`src/rtl/serial_sub.sv`:
```
// rtl/serial_sub.sv - bit-serial A-B subtractor, LSB first, one full-adder cell plus carry flop
// Optional signed-overflow output enabled by defining SERIAL_SUB_OVF_EN.
module serial_sub #(
    parameter int W = 4
) (
    input  logic         clk,
    input  logic         rst_n,
    input  logic         start,
    input  logic [W-1:0] a,
    input  logic [W-1:0] b,
    output logic         busy,
    output logic         done,
    output logic [W:0]   diff
`ifdef SERIAL_SUB_OVF_EN
    ,
    output logic         ovf
`endif
);
    localparam int CW = (W > 1) ? $clog2(W) : 1;

    typedef enum logic [1:0] {
        S_IDLE  = 2'd0,
        S_SHIFT = 2'd1,
        S_DONE  = 2'd2
    } state_e;

    state_e        state_q, state_d;
    logic [W-1:0]  a_q, a_d;
    logic [W-1:0]  b_q, b_d;
    logic [W-1:0]  res_q, res_d;
    logic          carry_q, carry_d;
    logic [CW-1:0] cnt_q, cnt_d;
    logic [W:0]    diff_q, diff_d;
    logic          done_q, done_d;
    logic          nb, s, cout;
`ifdef SERIAL_SUB_OVF_EN
    logic          cmsb_q, cmsb_d;
    logic          ovf_q, ovf_d;
`endif

    // Single full-adder cell: a + ~b + carry, carry seeded with 1 for two's complement.
    assign nb   = ~b_q[0];
    assign s    = a_q[0] ^ nb ^ carry_q;
    assign cout = (a_q[0] & nb) | (a_q[0] & carry_q) | (nb & carry_q);

    always_comb begin
        state_d = state_q;
        a_d     = a_q;
        b_d     = b_q;
        res_d   = res_q;
        carry_d = carry_q;
        cnt_d   = cnt_q;
        diff_d  = diff_q;
        done_d  = 1'b0;
`ifdef SERIAL_SUB_OVF_EN
        cmsb_d  = cmsb_q;
        ovf_d   = ovf_q;
`endif
        case (state_q)
            S_IDLE: begin
                if (start) begin
                    a_d     = a;
                    b_d     = b;
                    carry_d = 1'b1;
                    cnt_d   = '0;
                    state_d = S_SHIFT;
                end
            end
            S_SHIFT: begin
                a_d     = a_q >> 1;
                b_d     = b_q >> 1;
                res_d   = {s, res_q[W-1:1]};
                carry_d = cout;
                cnt_d   = cnt_q + 1'b1;
                if (cnt_q == CW'(W - 1)) begin
                    state_d = S_DONE;
`ifdef SERIAL_SUB_OVF_EN
                    cmsb_d  = carry_q;
`endif
                end
            end
            S_DONE: begin
                diff_d  = {~carry_q, res_q};
                done_d  = 1'b1;
                state_d = S_IDLE;
`ifdef SERIAL_SUB_OVF_EN
                ovf_d   = cmsb_q ^ carry_q;
`endif
            end
            default: state_d = S_IDLE;
        endcase
    end

    always_ff @(posedge clk or negedge rst_n) begin
        if (!rst_n) begin
            state_q <= S_IDLE;
            a_q     <= '0;
            b_q     <= '0;
            res_q   <= '0;
            carry_q <= 1'b0;
            cnt_q   <= '0;
            diff_q  <= '0;
            done_q  <= 1'b0;
`ifdef SERIAL_SUB_OVF_EN
            cmsb_q  <= 1'b0;
            ovf_q   <= 1'b0;
`endif
        end else begin
            state_q <= state_d;
            a_q     <= a_d;
            b_q     <= b_d;
            res_q   <= res_d;
            carry_q <= carry_d;
            cnt_q   <= cnt_d;
            diff_q  <= diff_d;
            done_q  <= done_d;
`ifdef SERIAL_SUB_OVF_EN
            cmsb_q  <= cmsb_d;
            ovf_q   <= ovf_d;
`endif
        end
    end

    assign busy = (state_q != S_IDLE);
    assign done = done_q;
    assign diff = diff_q;
`ifdef SERIAL_SUB_OVF_EN
    assign ovf  = ovf_q;
`endif

endmodule

```
`config.mk`:
```
export PLATFORM = ihp-sg13g2
export DESIGN_NAME = serial_sub
export DESIGN_NICKNAME = d
export VERILOG_FILES = /design/src/rtl/serial_sub.sv
export SDC_FILE = /design/constraint.sdc
export NUM_CORES = 1
export LEC_CHECK = 0
export BUFFER_PORTS_ARGS = -buffer_cell sg13g2_buf_2
export CAP_MARGIN = 20
export CORE_MARGIN = 20
export CORE_UTILIZATION = 43
export CTS_CLUSTER_SIZE = 6
export DETAILED_ROUTE_END_ITERATION = 8
export SLEW_MARGIN = 20
export SYNTH_ARGS = -nofsm -noshare
export SYNTH_HDL_FRONTEND = slang
export SYNTH_SLANG_ARGS = --single-unit
```
`constraint.sdc`:
```
create_clock -name clk -period 2.5 [get_ports clk]
set_clock_uncertainty 0.1 [all_clocks]
set_input_delay 0.375 -clock clk [delete_from_list [all_inputs] [get_ports clk]]
set_output_delay 0.375 -clock clk [all_outputs]
set_load 0.01 [all_outputs]
```
`ihp-sg13g2_excerpts/config.mk`:
```
# Some lines of ihp-sg13g2/config.mk
# A value set with ?= is a default, which the design's own settings replace.
export DONT_USE_CELLS += \
sg13g2_lgcp_1 \
sg13g2_sighold \
sg13g2_slgcp_1 \
sg13g2_dfrbp_2
export CORE_MARGIN ?= 17.5
export PLACE_DENSITY ?= 0.65
export MIN_ROUTING_LAYER    ?= Metal2
export MAX_ROUTING_LAYER    ?= Metal5
```
`ihp-sg13g2_excerpts/tech.lef`:
```
# Some lines of ihp-sg13g2/lef/sg13g2_tech.lef
LAYER Metal2
  TYPE ROUTING ;
  DIRECTION VERTICAL ;
  PITCH 0.48 ;
  WIDTH 0.20 ;
END Metal2
LAYER Metal3
  TYPE ROUTING ;
  DIRECTION HORIZONTAL ;
  PITCH 0.42 ;
  WIDTH 0.20 ;
END Metal3
LAYER Metal4
  TYPE ROUTING ;
  DIRECTION VERTICAL ;
  PITCH 0.48 ;
  WIDTH 0.20 ;
END Metal4
LAYER Metal5
  TYPE ROUTING ;
  DIRECTION HORIZONTAL ;
  PITCH 0.42 ;
  WIDTH 0.20 ;
END Metal5
# Some lines of ihp-sg13g2/lef/sg13g2_stdcell.lef
SITE CoreSite
  CLASS CORE ;
  SIZE 0.48 BY 3.78 ;
END CoreSite
```
`ihp-sg13g2_excerpts/setRC.tcl`:
```
# Some lines of ihp-sg13g2/setRC.tcl
# Resistance in kohm and capacitance in pF, per um of wire. Final timing uses extracted values instead.
set_layer_rc -layer Metal2 -resistance 2.53519E-03 -capacitance 1.69121E-04
set_layer_rc -layer Metal3 -resistance 1.54329E-03 -capacitance 1.82832E-04
set_layer_rc -layer Metal4 -resistance 6.31424E-04 -capacitance 1.66454E-04
set_layer_rc -layer Metal5 -resistance 6.84051E-04 -capacitance 8.57431E-05
set_wire_rc -signal -resistance 2.07259E-03 -capacitance 1.73072E-04
set_wire_rc -clock -resistance 2.48603E-03 -capacitance 1.44812E-04
```
`ihp-sg13g2_excerpts/cells.lib`:
```
/* Parts of the Liberty data used for synthesis and timing (excerpt, values as in the source).
   Cells: for some kinds of gate, the type with the most total area after synthesis of the first
   run. It also covers part of the worst setup path after synthesis of the first run. Delay tables
   are given for some arcs of that path, cut to the rows and columns near its slews and loads. The
   other tables are samples, cut to their first index points. Everything else is left out. */
/* ihp-sg13g2/lib/sg13g2_stdcell_typ_1p20V_25C.lib */
library (sg13g2_stdcell_typ_1p20V_25C) {
  delay_model : table_lookup;
  capacitive_load_unit (1,pf);
  leakage_power_unit : "1pW";
  time_unit : "1ns";
  voltage_unit : "1V";
  nom_temperature : 25;
  nom_voltage : 1.2;
  operating_conditions (sg13g2_stdcell_typ_1p20V_25C) {
    process : 1;
    temperature : 25;
    voltage : 1.2;
  }
  power_lut_template (POWER_7x7ds1) {
    variable_1 : input_transition_time;
    variable_2 : total_output_net_capacitance;
  }
  lu_table_template (TIMING_DELAY_7x7ds1) {
    variable_1 : input_net_transition;
    variable_2 : total_output_net_capacitance;
  }
  power_lut_template (passive_POWER_7x1ds1) {
    variable_1 : input_transition_time;
  }
  cell (sg13g2_a22oi_1) {
    area : 10.8486;
    cell_leakage_power : 138.865;
    pin (Y) {
      direction : "output";
      function : "!((A1*A2)+(B1*B2))";
    }
    pin (A1) {
      direction : "input";
      capacitance : 0.00310361;
    }
    pin (A2) {
      direction : "input";
      capacitance : 0.00309569;
    }
    pin (B1) {
      direction : "input";
      capacitance : 0.00303787;
    }
    pin (B2) {
      direction : "input";
      capacitance : 0.00301539;
    }
  }
  cell (sg13g2_buf_2) {
    area : 9.072;
    pin (X) {
      direction : "output";
      function : "A";
      timing () {
        related_pin : "A";
        timing_sense : positive_unate;
        timing_type : combinational;
        cell_fall (TIMING_DELAY_7x7ds1) {
          index_1 ("0.0186, 0.0966, 0.174");
          index_2 ("0.001, 0.0468");
          values ( \
            "0.0610477, 0.122568", \
            "0.0973287, 0.160149", \
            "0.121182, 0.185907" \
          );
        }
      }
    }
    pin (A) {
      direction : "input";
      capacitance : 0.00261926;
    }
  }
  cell (sg13g2_buf_8) {
    area : 23.5872;
    pin (X) {
      direction : "output";
      function : "A";
      timing () {
        related_pin : "A";
        timing_sense : positive_unate;
        timing_type : combinational;
        cell_fall (TIMING_DELAY_7x7ds1) {
          index_1 ("0.0186, 0.0966");
          index_2 ("0.001, 0.1872, 0.312");
          values ( \
            "0.0630408, 0.128584, 0.164302", \
            "0.100198, 0.166951, 0.202729" \
          );
        }
      }
    }
    pin (A) {
      direction : "input";
      capacitance : 0.00856578;
    }
  }
  cell (sg13g2_dfrbpq_1) {
    area : 48.9888;
    cell_leakage_power : 510.516;
    pin (Q) {
      direction : "output";
      function : "IQ";
      timing () {
        related_pin : "CLK";
        timing_sense : non_unate;
        timing_type : rising_edge;
        cell_fall (TIMING_DELAY_7x7ds1) {
          index_1 ("0.0186, 0.0966");
          index_2 ("0.001, 0.0234");
          values ( \
            "0.154285, 0.209118", \
            "0.191894, 0.246853" \
          );
        }
      }
    }
    pin (CLK) {
      direction : "input";
      capacitance : 0.00276968;
      internal_power () {
        rise_power (passive_POWER_7x1ds1) {
          index_1 ("0.0186, 0.0966, 0.174");
          values ( \
            "0.0110468, 0.0106605, 0.0106869" \
          );
        }
      }
    }
    pin (D) {
      direction : "input";
      capacitance : 0.00141962;
    }
    pin (RESET_B) {
      direction : "input";
      capacitance : 0.00508666;
    }
    ff (IQ,IQN) {
      clear : "RESET_B'";
      clocked_on : "CLK";
      next_state : "D";
    }
  }
  cell (sg13g2_mux2_1) {
    area : 18.144;
    cell_leakage_power : 246.339;
    pin (X) {
      direction : "output";
      function : "(!S*A0)+(S*A1)";
      internal_power () {
        related_pin : "S";
        rise_power (POWER_7x7ds1) {
          index_1 ("0.0186, 0.0966, 0.174");
          index_2 ("0.001, 0.0234, 0.039");
          values ( \
            "0.00907677, 0.00945737, 0.00948487", \
            "0.00898543, 0.00934673, 0.00940513", \
            "0.00895423, 0.00924473, 0.00930633" \
          );
        }
      }
    }
    pin (A0) {
      direction : "input";
      capacitance : 0.00278055;
    }
    pin (A1) {
      direction : "input";
      capacitance : 0.00288461;
    }
    pin (S) {
      direction : "input";
      capacitance : 0.00505031;
    }
  }
  cell (sg13g2_nand2_1) {
    area : 7.2576;
    cell_leakage_power : 81.2456;
    pin (Y) {
      direction : "output";
      function : "!(A*B)";
    }
    pin (A) {
      direction : "input";
      capacitance : 0.00288593;
    }
    pin (B) {
      direction : "input";
      capacitance : 0.00297812;
    }
  }
  cell (sg13g2_o21ai_1) {
    area : 9.072;
    cell_leakage_power : 126.64;
    pin (Y) {
      direction : "output";
      function : "!((A1+A2)*B1)";
    }
    pin (A1) {
      direction : "input";
      capacitance : 0.00337155;
    }
    pin (A2) {
      direction : "input";
      capacitance : 0.0033406;
    }
    pin (B1) {
      direction : "input";
      capacitance : 0.00320963;
    }
  }
  cell (sg13g2_or2_1) {
    area : 9.072;
    pin (X) {
      direction : "output";
      function : "(A+B)";
      timing () {
        related_pin : "B";
        timing_sense : positive_unate;
        timing_type : combinational;
        cell_fall (TIMING_DELAY_7x7ds1) {
          index_1 ("0.0186, 0.0966");
          index_2 ("0.001, 0.0234, 0.039");
          values ( \
            "0.0860163, 0.150795, 0.186651", \
            "0.117977, 0.183621, 0.219802" \
          );
        }
      }
    }
    pin (A) {
      direction : "input";
      capacitance : 0.00246875;
    }
    pin (B) {
      direction : "input";
      capacitance : 0.00229712;
    }
  }
}
```
# --- Word-level counts from Yosys, hierarchy flattened ---
# Index checks and enable logic that the tools add are counted.
totals:
  register_bits: 23
classes:
  n_addsub: 1
  eq_ne: 5
  muxes: 12
  n_bitwise: 9
  n_reduce_logical: 5
op_table:
  columns: ["operator", "count"]
  rows:
  - ["4-bit one-hot mux with 2 select lines", 2]
  - ["4-bit two-way mux", 2]
  - ["2-bit one-hot mux with 2 select lines", 2]
  - ["2-bit two-way mux", 3]
  - ["2-bit == test, second input constant", 2]
  - ["2-bit inequality test, second input constant", 2]
  - ["2-bit AND reduction", 2]
  - ["2-bit nonzero test", 2]
  - ["1-bit AND", 3]
  - ["2-bit by 1-bit adder with 2-bit output, second input constant", 1]
  - ["2-bit by 1-bit == test with 1-bit output, second input constant", 1]
  - ["2-bit logical NOT", 1]
  - ["1-bit two-way mux", 2]
  - ["1-bit NOT", 2]
  - ["1-bit bitwise OR", 2]
  - ["1-bit one-hot mux with 2 select lines", 1]
  - ["1-bit bitwise XOR", 2]

# --- Longest topological paths before layout ---
# Gate-level depths: netlist of the first run.
logic_depth:
  word_depth: 5
  mapped_depth: 5
  depth_no_buf: 3

# --- Worst setup path before layout of the first run ---
# Ideal clock, no wire load.
synth_path:
  path_kind: "reg2out"
  startpoint: "register state_q[1]"
  endpoint: "output busy"
  arrival_ns: 0.474
  setup_slack_ns: 1.551
  stages_incl_launch_ff: 4
  path_buffers: 2
  path_cell_list: "dfrbpq_1 -> buf_8 -> buf_2 -> or2_1"
synth_between:
  elab_chain_cells: 1
synth_lines:
  columns: ["element", "line_no", "source"]
  rows:
  - ["start, declared", "27", "state_e state_q, state_d;"]
  - ["start signal, assigned", "109", "state_q <= state_d;"]
  - ["2-bit nonzero test", "124", "assign busy = (state_q != S_IDLE);"]
  - ["end, declared", "11", "output logic busy,"]
# Every way passes these cells.

# --- Worst setup path in the final report of the first run ---
layout_path:
  startpoint: "register state_q[0]"
  endpoint: "output busy"
# Same word-level chain as after synthesis.

# --- Use of the excerpt's cells after synthesis of the first run ---
synth_cells_by_type:
  columns: ["lib_cell", "count", "area_um2"]
  rows:
  - ["dfrbpq_1", 23, 1126.7]
  - ["mux2_1", 9, 163.3]
  - ["a22oi_1", 12, 130.2]
  - ["o21ai_1", 10, 90.7]
  - ["nand2_1", 8, 58.1]
  - ["buf_8", 2, 47.2]
  - ["buf_2", 2, 18.1]
  - ["or2_1", 1, 9.1]
  - ["other types (14)", 27, 286.7]
  - ["total", 94, 1930.1]

# --- Cell delays on the worst setup path before layout of the first run ---
# Ideal clock, no wire load.
synth_launch:
  path_kind: "reg2out"
  launch_clock_arrival_ns: 0.0000
synth_arcs:
  columns: ["lib_cell", "arc", "edges", "in_slew_ns", "output_load_pF", "cell_delay_ns"]
  rows:
  - ["dfrbpq_1", "CLK -> Q", "rise -> fall", 0.0000, 0.0084, 0.1635]
  - ["buf_8", "A -> X", "fall -> fall", 0.0358, 0.0206, 0.0782]
  - ["buf_2", "A -> X", "fall -> fall", 0.0239, 0.0309, 0.1038]
  - ["or2_1", "B -> X", "fall -> fall", 0.0591, 0.0100, 0.1288]
synth_path_end:
  arrival_ns: 0.4742
  t_required_ns: 2.0250
  setup_slack_ns: 1.5508

==> flow_summary.json, run 1 <==
{
  "status": "complete, no violations",
  "setup_viol_count_final": 0,
  "yosys_register_bits": 23,
  "cts_setup_buffers": 0,
  "clk_path_buf_depth": 2,
  "synth.largest_area_cell": "dfrbpq_1",
  "crit_path_start_kind": "flip-flop",
  "slew_headroom_pct": 90.49,
  "wire_per_inst_um": 24.13,
  "hold_buffers": 0,
  "worst_pin_slew_ns": 0.2384,
  "r2r-end": "carry_q$_DFFE_PN0P_",
  "portBuffers": 17,
  "core-area_um2": 4287,
  "rrSetupSlack_ns": 1.44,
  "drv_fanout": 0,
  "fin_cells": 120,
  "rsz0062_at_grt": "false",
  "r2r_cells": 4,
  "yosysWarnings": 1,
  "die-width_um": 107.0,
  "hpwl_um": 2209,
  "finalPower_w": 0.001228,
  "cts.root.buffer_cell": "buf_2",
  "first_pass_iters": 4,
  "avgSynthCellArea_um2": 20.54,
  "num_antenna_cells": 0,
  "period_needed_ns": 1.259,
  "wl_metal4_um": 2,
  "num_vias": 731,
  "ys_types": 22,
  "leakagePower_nw": 142.9,
  "cp.arrival_ns": 0.78,
  "required_ns": 2.03,
  "cts_sinks": 23,
  "gp_congestion": 0.5255,
  "drive_above_1_share_pct": 22.50,
  "clk_transition_reported_paths_ns": 0.06,
  "wl_metal2_um": 1539,
  "fin_nets": 132,
  "fin_crit_sh_pct": 50.35,
  "cts_tree": "done",
  "gr-usage-all-layers_pct": 3.776,
  "final_antenna_net_count": 0,
  "cp_max_fo": 8,
  "end_kind": "output port",
  "grt_pass1_wl_um": 4471,
  "placed_cells": 114,
  "vias_per_cell": 6.092,
  "rows": 17,
  "r2r_start": "state_q[0]$_DFFE_PN0P_",
  "synth.top_cell.area_share_pct": 58.38,
  "drc_errors": 0,
  "syn_inst": 94,
  "dieArea_um2": 11450,
  "placed_area_um2": 2063,
  "hold_start": "b_q[3]$_DFFE_PN0P_",
  "grt_pass1_vias": 738,
  "clock.fmax_mhz": 794.5,
  "cts.repair.resized": 0,
  "h-tree-depth": 2,
  "finalSetupTns_ns": 0,
  "crit_end": "busy",
  "initial_core_util_pct": 45.03,
  "ir_drop_mv": 2.105,
  "ios": 18,
  "power.density_nw_per_um2": 581.0,
  "grt-ovfl-total": 0,
  "drv_cap": 0,
  "fp.dieH_um": 107.0,
  "syn-num-nets": 105,
  "worst-setup-path-type": "flip-flop to output port",
  "drt-initial-drc-count": 31,
  "area_growth_pct": 9.493,
  "ys_top_cells_by_area": "dfrbpq_1, mux2_1, a22oi_1",
  "finalInstanceArea_um2": 2114,
  "wl_metal3_um": 1353,
  "grt_max_degree": 9,
  "cts_buffers": 5,
  "syn_area_um2": 1931,
  "nWellTaps": 0,
  "hold-worst-slack_ns": 0.2120,
  "hold_viol_final": 0,
  "crit_path_start": "state_q[0]$_DFFE_PN0P_",
  "antenna_found_initial": 0,
  "drt-total-wl_um": 2896,
  "hold_class": "flip-flop to flip-flop",
  "clock_latency_ns": 0.20,
  "final_max_slew_viol_count": 0,
  "yosysSeqAreaShare_pct": 58.38
}
==> power by group <==
group	switching, W	internal (W)
Combinational	0.000153	0.000173
Sequential	0.0000744	0.000713
Clock	0.0000731	0.0000412
Total	0.000301	0.000927
==> per-stage QoR <==
stage | setup slack [ns] | utilization [%]
after CTS | 1.214 | 49.30
after floorplan | 1.551 | -
after global routing | 1.174 | 49.30
after detailed placement | 1.366 | 48.12
final | 1.241 | 49.30
after global placement | 1.379 | 48.12
==> sequential cells by signal, indices dropped and copies added, names as in the netlist <==
signal	flops
a_q	4
cnt_q	2
res_q	4
diff	5
done	1
state_q	2
carry_q	1
b_q	4
==> worst max-delay path: stages, from the launching register on <==
cell and delay [ns]:
dfrbpq_1 0.20, buf_1 0.18, or2_1 0.12, buf_2 0.08
==> final cells by class <==
type	count	area (um^2)
multi-input cells	64	713.1
inverters	2	10.89
repair buffers	25	212.3
clock buffers	5	45.36
clock inverters	1	5.443
fillers	263	2174
flip-flops and latches	23	1127
==> cells in the mapped netlist, drive strengths merged <==
| library cell | number |
|---|---|
| inv | 2 |
| nor2 | 2 |
| a22oi | 12 |
| o21ai | 10 |
| and3 | 2 |
| nor2b | 9 |
| a221oi | 1 |
| mux2 | 9 |
| nand3b | 1 |
| xor2 | 1 |
| nand2 | 8 |
| nor3 | 1 |
| nand2b | 6 |
| dfrbpq | 23 |
| or2 | 1 |
| xnor2 | 1 |
| buf | 5 |
==> kinds of logic after synthesis <==
family / after synthesis / share of synthesized area (%)
and+or+nand+nor: 30 / 14.76
xor gates and xnor gates: 2 / 1.504
buffers and inverters: 7 / 4.700
AOI/OAI and AO/OA: 23 / 12.20
DFF: 23 / 58.38
muxes: 9 / 8.461
==> cells in the final DEF (no fill, tap or decap) <==
cell type	synthesis	final
nor2_1	1	1
nor2_2	1	1
nand2_1	8	8
xnor2_1	1	1
buf_1	0	8
buf_2	2	22
mux2_1	9	9
nor2b_1	6	6
o21ai_1	10	10
inv_1	2	3
a22oi_1	12	12
nand2b_2	1	1
dfrbpq_1	23	23
nor3_1	1	1
and3_1	2	2
nand3b_1	1	1
or2_1	1	1
xor2_1	1	1
nand2b_1	5	5
a221oi_1	1	1
nor2b_2	3	3
==> routing by layer <==
layer | track usage [%] | part of all wire (%) | vias up
Metal3 | 6.009 | 47 | 2
Metal1 | - | - | 399
Metal2 | 9.540 | 53 | 330
Metal5 | 0 | 0 | -
Metal4 | 0 | 0.069 | 0
==> how the worst min path moves through the flow <==
stage                               to  slack, ns  cells past startpoint
floorplan           a_q[3]$_DFFE_PN0P_       0.17                      2
CTS                 a_q[3]$_DFFE_PN0P_       0.21                      2
detailed placement  a_q[3]$_DFFE_PN0P_       0.19                      2
global placement    a_q[3]$_DFFE_PN0P_       0.18                      2
finish              b_q[3]$_DFFE_PN0P_       0.21                      2
global route        a_q[3]$_DFFE_PN0P_       0.23                      3
(Power assumes the default switching activity.)
==> inputs of run 2 (changes only) <==
==> constraint.sdc (replaced) <==
create_clock -name clk -period 1.29 [get_ports clk]
set_clock_uncertainty 0.1 [all_clocks]
set_input_delay 0.1935 -clock clk [delete_from_list [all_inputs] [get_ports clk]]
set_output_delay 0.1935 -clock clk [all_outputs]
set_load 0.01 [all_outputs]
==> run 2 against run 1 <==
Compared with the run above: register-to-register slack lost 1.1 ns; via count shrank 0.27%; utilization is essentially flat; first-iteration DRC count grew 9.7%; sequential share of layout area is essentially flat; final cell count is the same; worst setup slack lost 0.89 ns; flip-flop and latch count is the same; die area is the same; clock-buffer cell count is the same; largest cell class unchanged.
==> flow_summary.json, run 2 (synthesis results as in run 1) <==
{
  "cp_max_fo": 6,
  "drv_cap": 0,
  "setup_viol_count_final": 0,
  "cts.repair.resized": 0,
  "initial_core_util_pct": 45.03,
  "drv_fanout": 0,
  "ir_drop_mv": 5.855,
  "clock_latency_ns": 0.19,
  "final_antenna_net_count": 0,
  "cts_setup_buffers": 0,
  "finalSetupTns_ns": 0,
  "grt-ovfl-total": 0,
  "antenna_found_initial": 0,
  "drt-initial-drc-count": 34,
  "hold_viol_final": 0,
  "rows": 17,
  "power.density_nw_per_um2": 1120,
  "cts_buffers": 5,
  "cp.arrival_ns": 0.65,
  "post-place-ws_ns": 0.3499,
  "required_ns": 1.00,
  "regArea_um2": 1127,
  "period_needed_ns": 0.9391,
  "hold_buffers": 0,
  "nWellTaps": 0,
  "worst_pin_slew_ns": 0.2106,
  "hold-worst-slack_ns": 0.06283,
  "hold_class": "input pin to flip-flop",
  "drt-total-wl_um": 2855,
  "core-area_um2": 4287,
  "drive_above_1_share_pct": 23.33,
  "num_vias": 729,
  "num_antenna_cells": 0,
  "wire_per_inst_um": 23.79,
  "fin_nets": 132,
  "die-width_um": 107.0,
  "drc_errors": 0,
  "finalInstanceArea_um2": 2116,
  "cts_tree": "done",
  "cts.root.buffer_cell": "buf_2",
  "leakagePower_nw": 145.0,
  "ios": 18,
  "portBuffers": 17,
  "grt_pass1_wl_um": 4701,
  "final_cell_mix": "dfrbpq_1, buf_2, a22oi_1",
  "largest_reg_flops": 5,
  "status": "complete, no violations",
  "crit_path_start_kind": "flip-flop",
  "final_max_slew_viol_count": 0,
  "area_growth_pct": 9.586,
  "end_kind": "output port",
  "clock.fmax_mhz": 1065,
  "rsz0062_at_grt": "false",
  "gr-usage-all-layers_pct": 3.879,
  "slew_headroom_pct": 91.60,
  "gp_congestion": 0.5221,
  "dieArea_um2": 11450,
  "clk_transition_reported_paths_ns": 0.06,
  "hpwl_um": 2235,
  "h-tree-depth": 2,
  "worst-setup-path-type": "flip-flop to output port",
  "grt_max_degree": 9,
  "grt_pass1_vias": 768,
  "final.setup.worst_slack_ns": 0.3509,
  "multi_input_area_um2": 713.1,
  "fin_crit_sh_pct": 72.80,
  "cts_sinks": 23,
  "fill_cells": 259,
  "clk_path_buf_depth": 2,
  "fp.dieH_um": 107.0,
  "rrSetupSlack_ns": 0.35,
  "placed_area_um2": 2065,
  "first_pass_iters": 4,
  "vias_per_cell": 6.075
}
==> run 2: cell types whose count changed in the layout (fill, tap and decap cells not counted) <==
cell   change
buf_2      +1
buf_1      -1
==> run 2: path summary, 6_finish.rpt <==
check	from	to	depth (start not counted)
max	state_q[0]$_DFFE_PN0P_	busy	2
min	a[3]	a_q[3]$_DFFE_PN0P_	3
max reg2reg	state_q[1]$_DFFE_PN0P_	a_q[2]$_DFFE_PN0P_	5
min reg2reg	a_q[3]$_DFFE_PN0P_	a_q[3]$_DFFE_PN0P_	2
max in group asynchronous	rst_n	res_q[1]$_DFFE_PN0P_	2
min in group asynchronous	rst_n	b_q[2]$_DFFE_PN0P_	1
==> run 2: critical path, cell delays in order, from the launching register on <==
cell and delay [ns]:
dfrbpq_1 0.24, or2_1 0.13, buf_2 0.08
==> run 2: metrics by stage <==
stage,instances,utilization [%],power (W)
global placement,114,48.16,0.002166
detailed placement,114,48.16,0.002182
CTS,120,49.34,0.002393
finish,120,49.34,0.002369
floorplan,94,-,0.002029
global route,120,49.34,0.002511
==> run 2: metal layers <==
metal	wire length [um]	GRT usage, %
Metal5	0	0
Metal4	18	0
Metal3	1365	6.499
Metal2	1471	9.365
==> run 2: layout make-up <==
type | instances | share of cell area (%)
clock buffer | 5 | 2.144
sequential | 23 | 53.26
timing repair buffer | 25 | 10.12
multi-input combinational | 64 | 33.70
inverter | 2 | 0.5146
clock inverter | 1 | 0.2573
==> run 2: report_power, final <==
part	switching (W)	internal, W
combinational	0.000288	0.000338
sequential	0.000142	0.00138
clock	0.000140	0.0000798
==> inputs of run 3 (changes only) <==
==> constraint.sdc (replaced) <==
create_clock -name clk -period 0.9 [get_ports clk]
set_clock_uncertainty 0.1 [all_clocks]
set_input_delay 0.135 -clock clk [delete_from_list [all_inputs] [get_ports clk]]
set_output_delay 0.135 -clock clk [all_outputs]
set_load 0.01 [all_outputs]
==> run 3 against run 2 <==
Compared with the run above: wire length rose by 5.5%; worst setup slack lost 0.31 ns; first-iteration DRC count increased by 8.8%; sequential share of layout area fell by 3.1 points; flip-flop and latch count did not move; final cell count grew 4.2%; combinational power increased by 60%; power rose by 49%; non-clock buffer count grew 5; hold slack got worse by 0.037 ns; sequential power is 45% higher; clock-buffer cell count did not move; largest cell class unchanged.
==> flow_summary.json, run 3 (synthesis results as in run 1) <==
{
  "critical_path.top_delay_family": "flip-flops",
  "die-width_um": 107.0,
  "grt_pass1_vias": 792,
  "final_common_cell": "buf_2",
  "clock.fmax_mhz": 1159,
  "p_comb_share_pct": 28.5,
  "cp.arrival_ns": 0.63,
  "fin_nets": 137,
  "antenna_found_initial": 0,
  "final_max_slew_viol_count": 0,
  "worst_pin_slew_ns": 0.1457,
  "crit_path_start_kind": "flip-flop",
  "finalCoreUtilization_pct": 52.52,
  "initial_core_util_pct": 45.03,
  "cts.root.buffer_cell": "buf_2",
  "drc_errors": 0,
  "grt_pass1_wl_um": 4939,
  "nWellTaps": 0,
  "final_cell_mix": "buf_2, dfrbpq_1, a22oi_1",
  "cp_max_fo": 8,
  "vias_per_cell": 6.008,
  "wire_per_inst_um": 24.10,
  "end_kind": "output port",
  "cts_buffers": 5,
  "path_buf_inv": 1,
  "worst-setup-path-type": "flip-flop to output port",
  "finalSetupTns_ns": 0,
  "slowest_delay_ns": 0.24,
  "final_antenna_net_count": 0,
  "core-area_um2": 4287,
  "cp_slowest_cell": "dfrbpq_2",
  "setup_viol_count_final": 0,
  "cts_tree": "done",
  "fp.dieH_um": 107.0,
  "placed_area_um2": 2150,
  "regArea_um2": 1130,
  "intPower_w": 0.002683,
  "num_antenna_cells": 0,
  "switchingPower_w": 0.0008465,
  "drt-initial-drc-count": 37,
  "power.density_nw_per_um2": 1567,
  "area_growth_pct": 16.64,
  "first_pass_iters": 4,
  "seqPwrFrac_pct": 62.6,
  "ios": 18,
  "gp_congestion": 0.5236,
  "ir_drop_mv": 3.796,
  "fin_crit_sh_pct": 95.90,
  "hpwl_um": 2283,
  "portBuffers": 17,
  "fill_cells": 249,
  "hold_class": "input pin to flip-flop",
  "finalPower_w": 0.003529,
  "clk_path_buf_depth": 2,
  "path_cells": "or2_1 > buf_2",
  "clk_transition_reported_paths_ns": 0.07,
  "drive_above_1_share_pct": 29.60,
  "largest_reg_flops": 5,
  "pwr-share-clk_pct": 9.0,
  "rsz0062_at_grt": "true",
  "h-tree-depth": 2,
  "drv_cap": 0,
  "clock_latency_ns": 0.20,
  "grt-ovfl-total": 0,
  "gr-usage-all-layers_pct": 4.133,
  "period_needed_ns": 0.8631,
  "slew_headroom_pct": 94.19,
  "placed_cells": 116,
  "rows": 17,
  "grt_max_degree": 9,
  "multi_input_area_um2": 713.1,
  "finalInstanceArea_um2": 2252,
  "leakagePower_nw": 139.4,
  "cts_sinks": 23,
  "status": "complete, no violations",
  "num_vias": 751,
  "drv_fanout": 0,
  "drt-total-wl_um": 3013,
  "required_ns": 0.66,
  "dieArea_um2": 11450,
  "p_sw_share_pct": 23.98,
  "hold_viol_final": 0,
  "fin_cells": 125
}
-- run 3: metrics by stage --
stage / setup WS (ns) / hold slack [ns]
after floorplan: 0.09048 / 0.1320
after global placement: 0.01635 / 0.1843
after detailed placement: -0.004509 / 0.1894
after CTS: 0.01820 / 0.02011
after global routing: -0.009809 / 0.01948
final: 0.03693 / 0.02591
-- run 3: final timing paths --
kind | start | depth (start not counted) | end | slack [ns]
setup / recovery | state_q[0]$_DFFE_PN0P_ | 2 | busy | 0.04
hold / removal | b[3] | 3 | b_q[3]$_DFFE_PN0P_ | 0.03
setup reg to reg | state_q[1]$_DFFE_PN0P_ | 4 | b_q[3]$_DFFE_PN0P_ | 0.08
hold reg to reg | a_q[3]$_DFFE_PN0P_ | 2 | a_q[3]$_DFFE_PN0P_ | 0.21
max in group asynchronous | rst_n | 2 | done$_DFF_PN0_ | 0.45
min in group asynchronous | rst_n | 1 | state_q[0]$_DFFE_PN0P_ | 0.07
-- run 3: per-layer routing --
| layer | GRT usage [%] | up-vias | wire length [um] |
|---|---|---|---|
| Metal1 | - | 410 | - |
| Metal2 | 9.497 | 333 | 1573 |
| Metal3 | 7.283 | 8 | 1415 |
| Metal4 | 0 | 0 | 25 |
| Metal5 | 0 | - | 0 |
-- run 3: power by group through the flow --
stage	clock network (W)	logic (W)	registers, W
detailed placement	0	0.000989	0.00223
floorplan	0	0.000740	0.00217
CTS	0.000329	0.00100	0.00221
global placement	0	0.000977	0.00222
finish	0.000316	0.00100	0.00221
global route	0.000370	0.00111	0.00226
-- run 3: final cells by class --
class	instances	area share, %
Clock buffer	5	2.015
Clock inverter	1	0.2417
Sequential cell	23	50.20
Multi-Input combinational cell	64	31.67
Timing Repair Buffer	30	15.39
Inverter	2	0.4835
-- run 3: what timing repair did --
action / 4_1_cts / 5_1_grt
hold buffers: 1 / 0
gates resized for setup: 2 / 0
setup buffers: 0 / 2
pin swaps: 0 / 1
endpoints found under the setup margin: 6 / 5
hold endpoints to repair: 1 / 0
-- run 3: worst reg2reg max path, stage delays in order, from the launching register on --
cell	delay, ns
dfrbpq_2	0.23
buf_8	0.10
buf_8	0.08
nand3b_1	0.10
o21ai_1	0.10
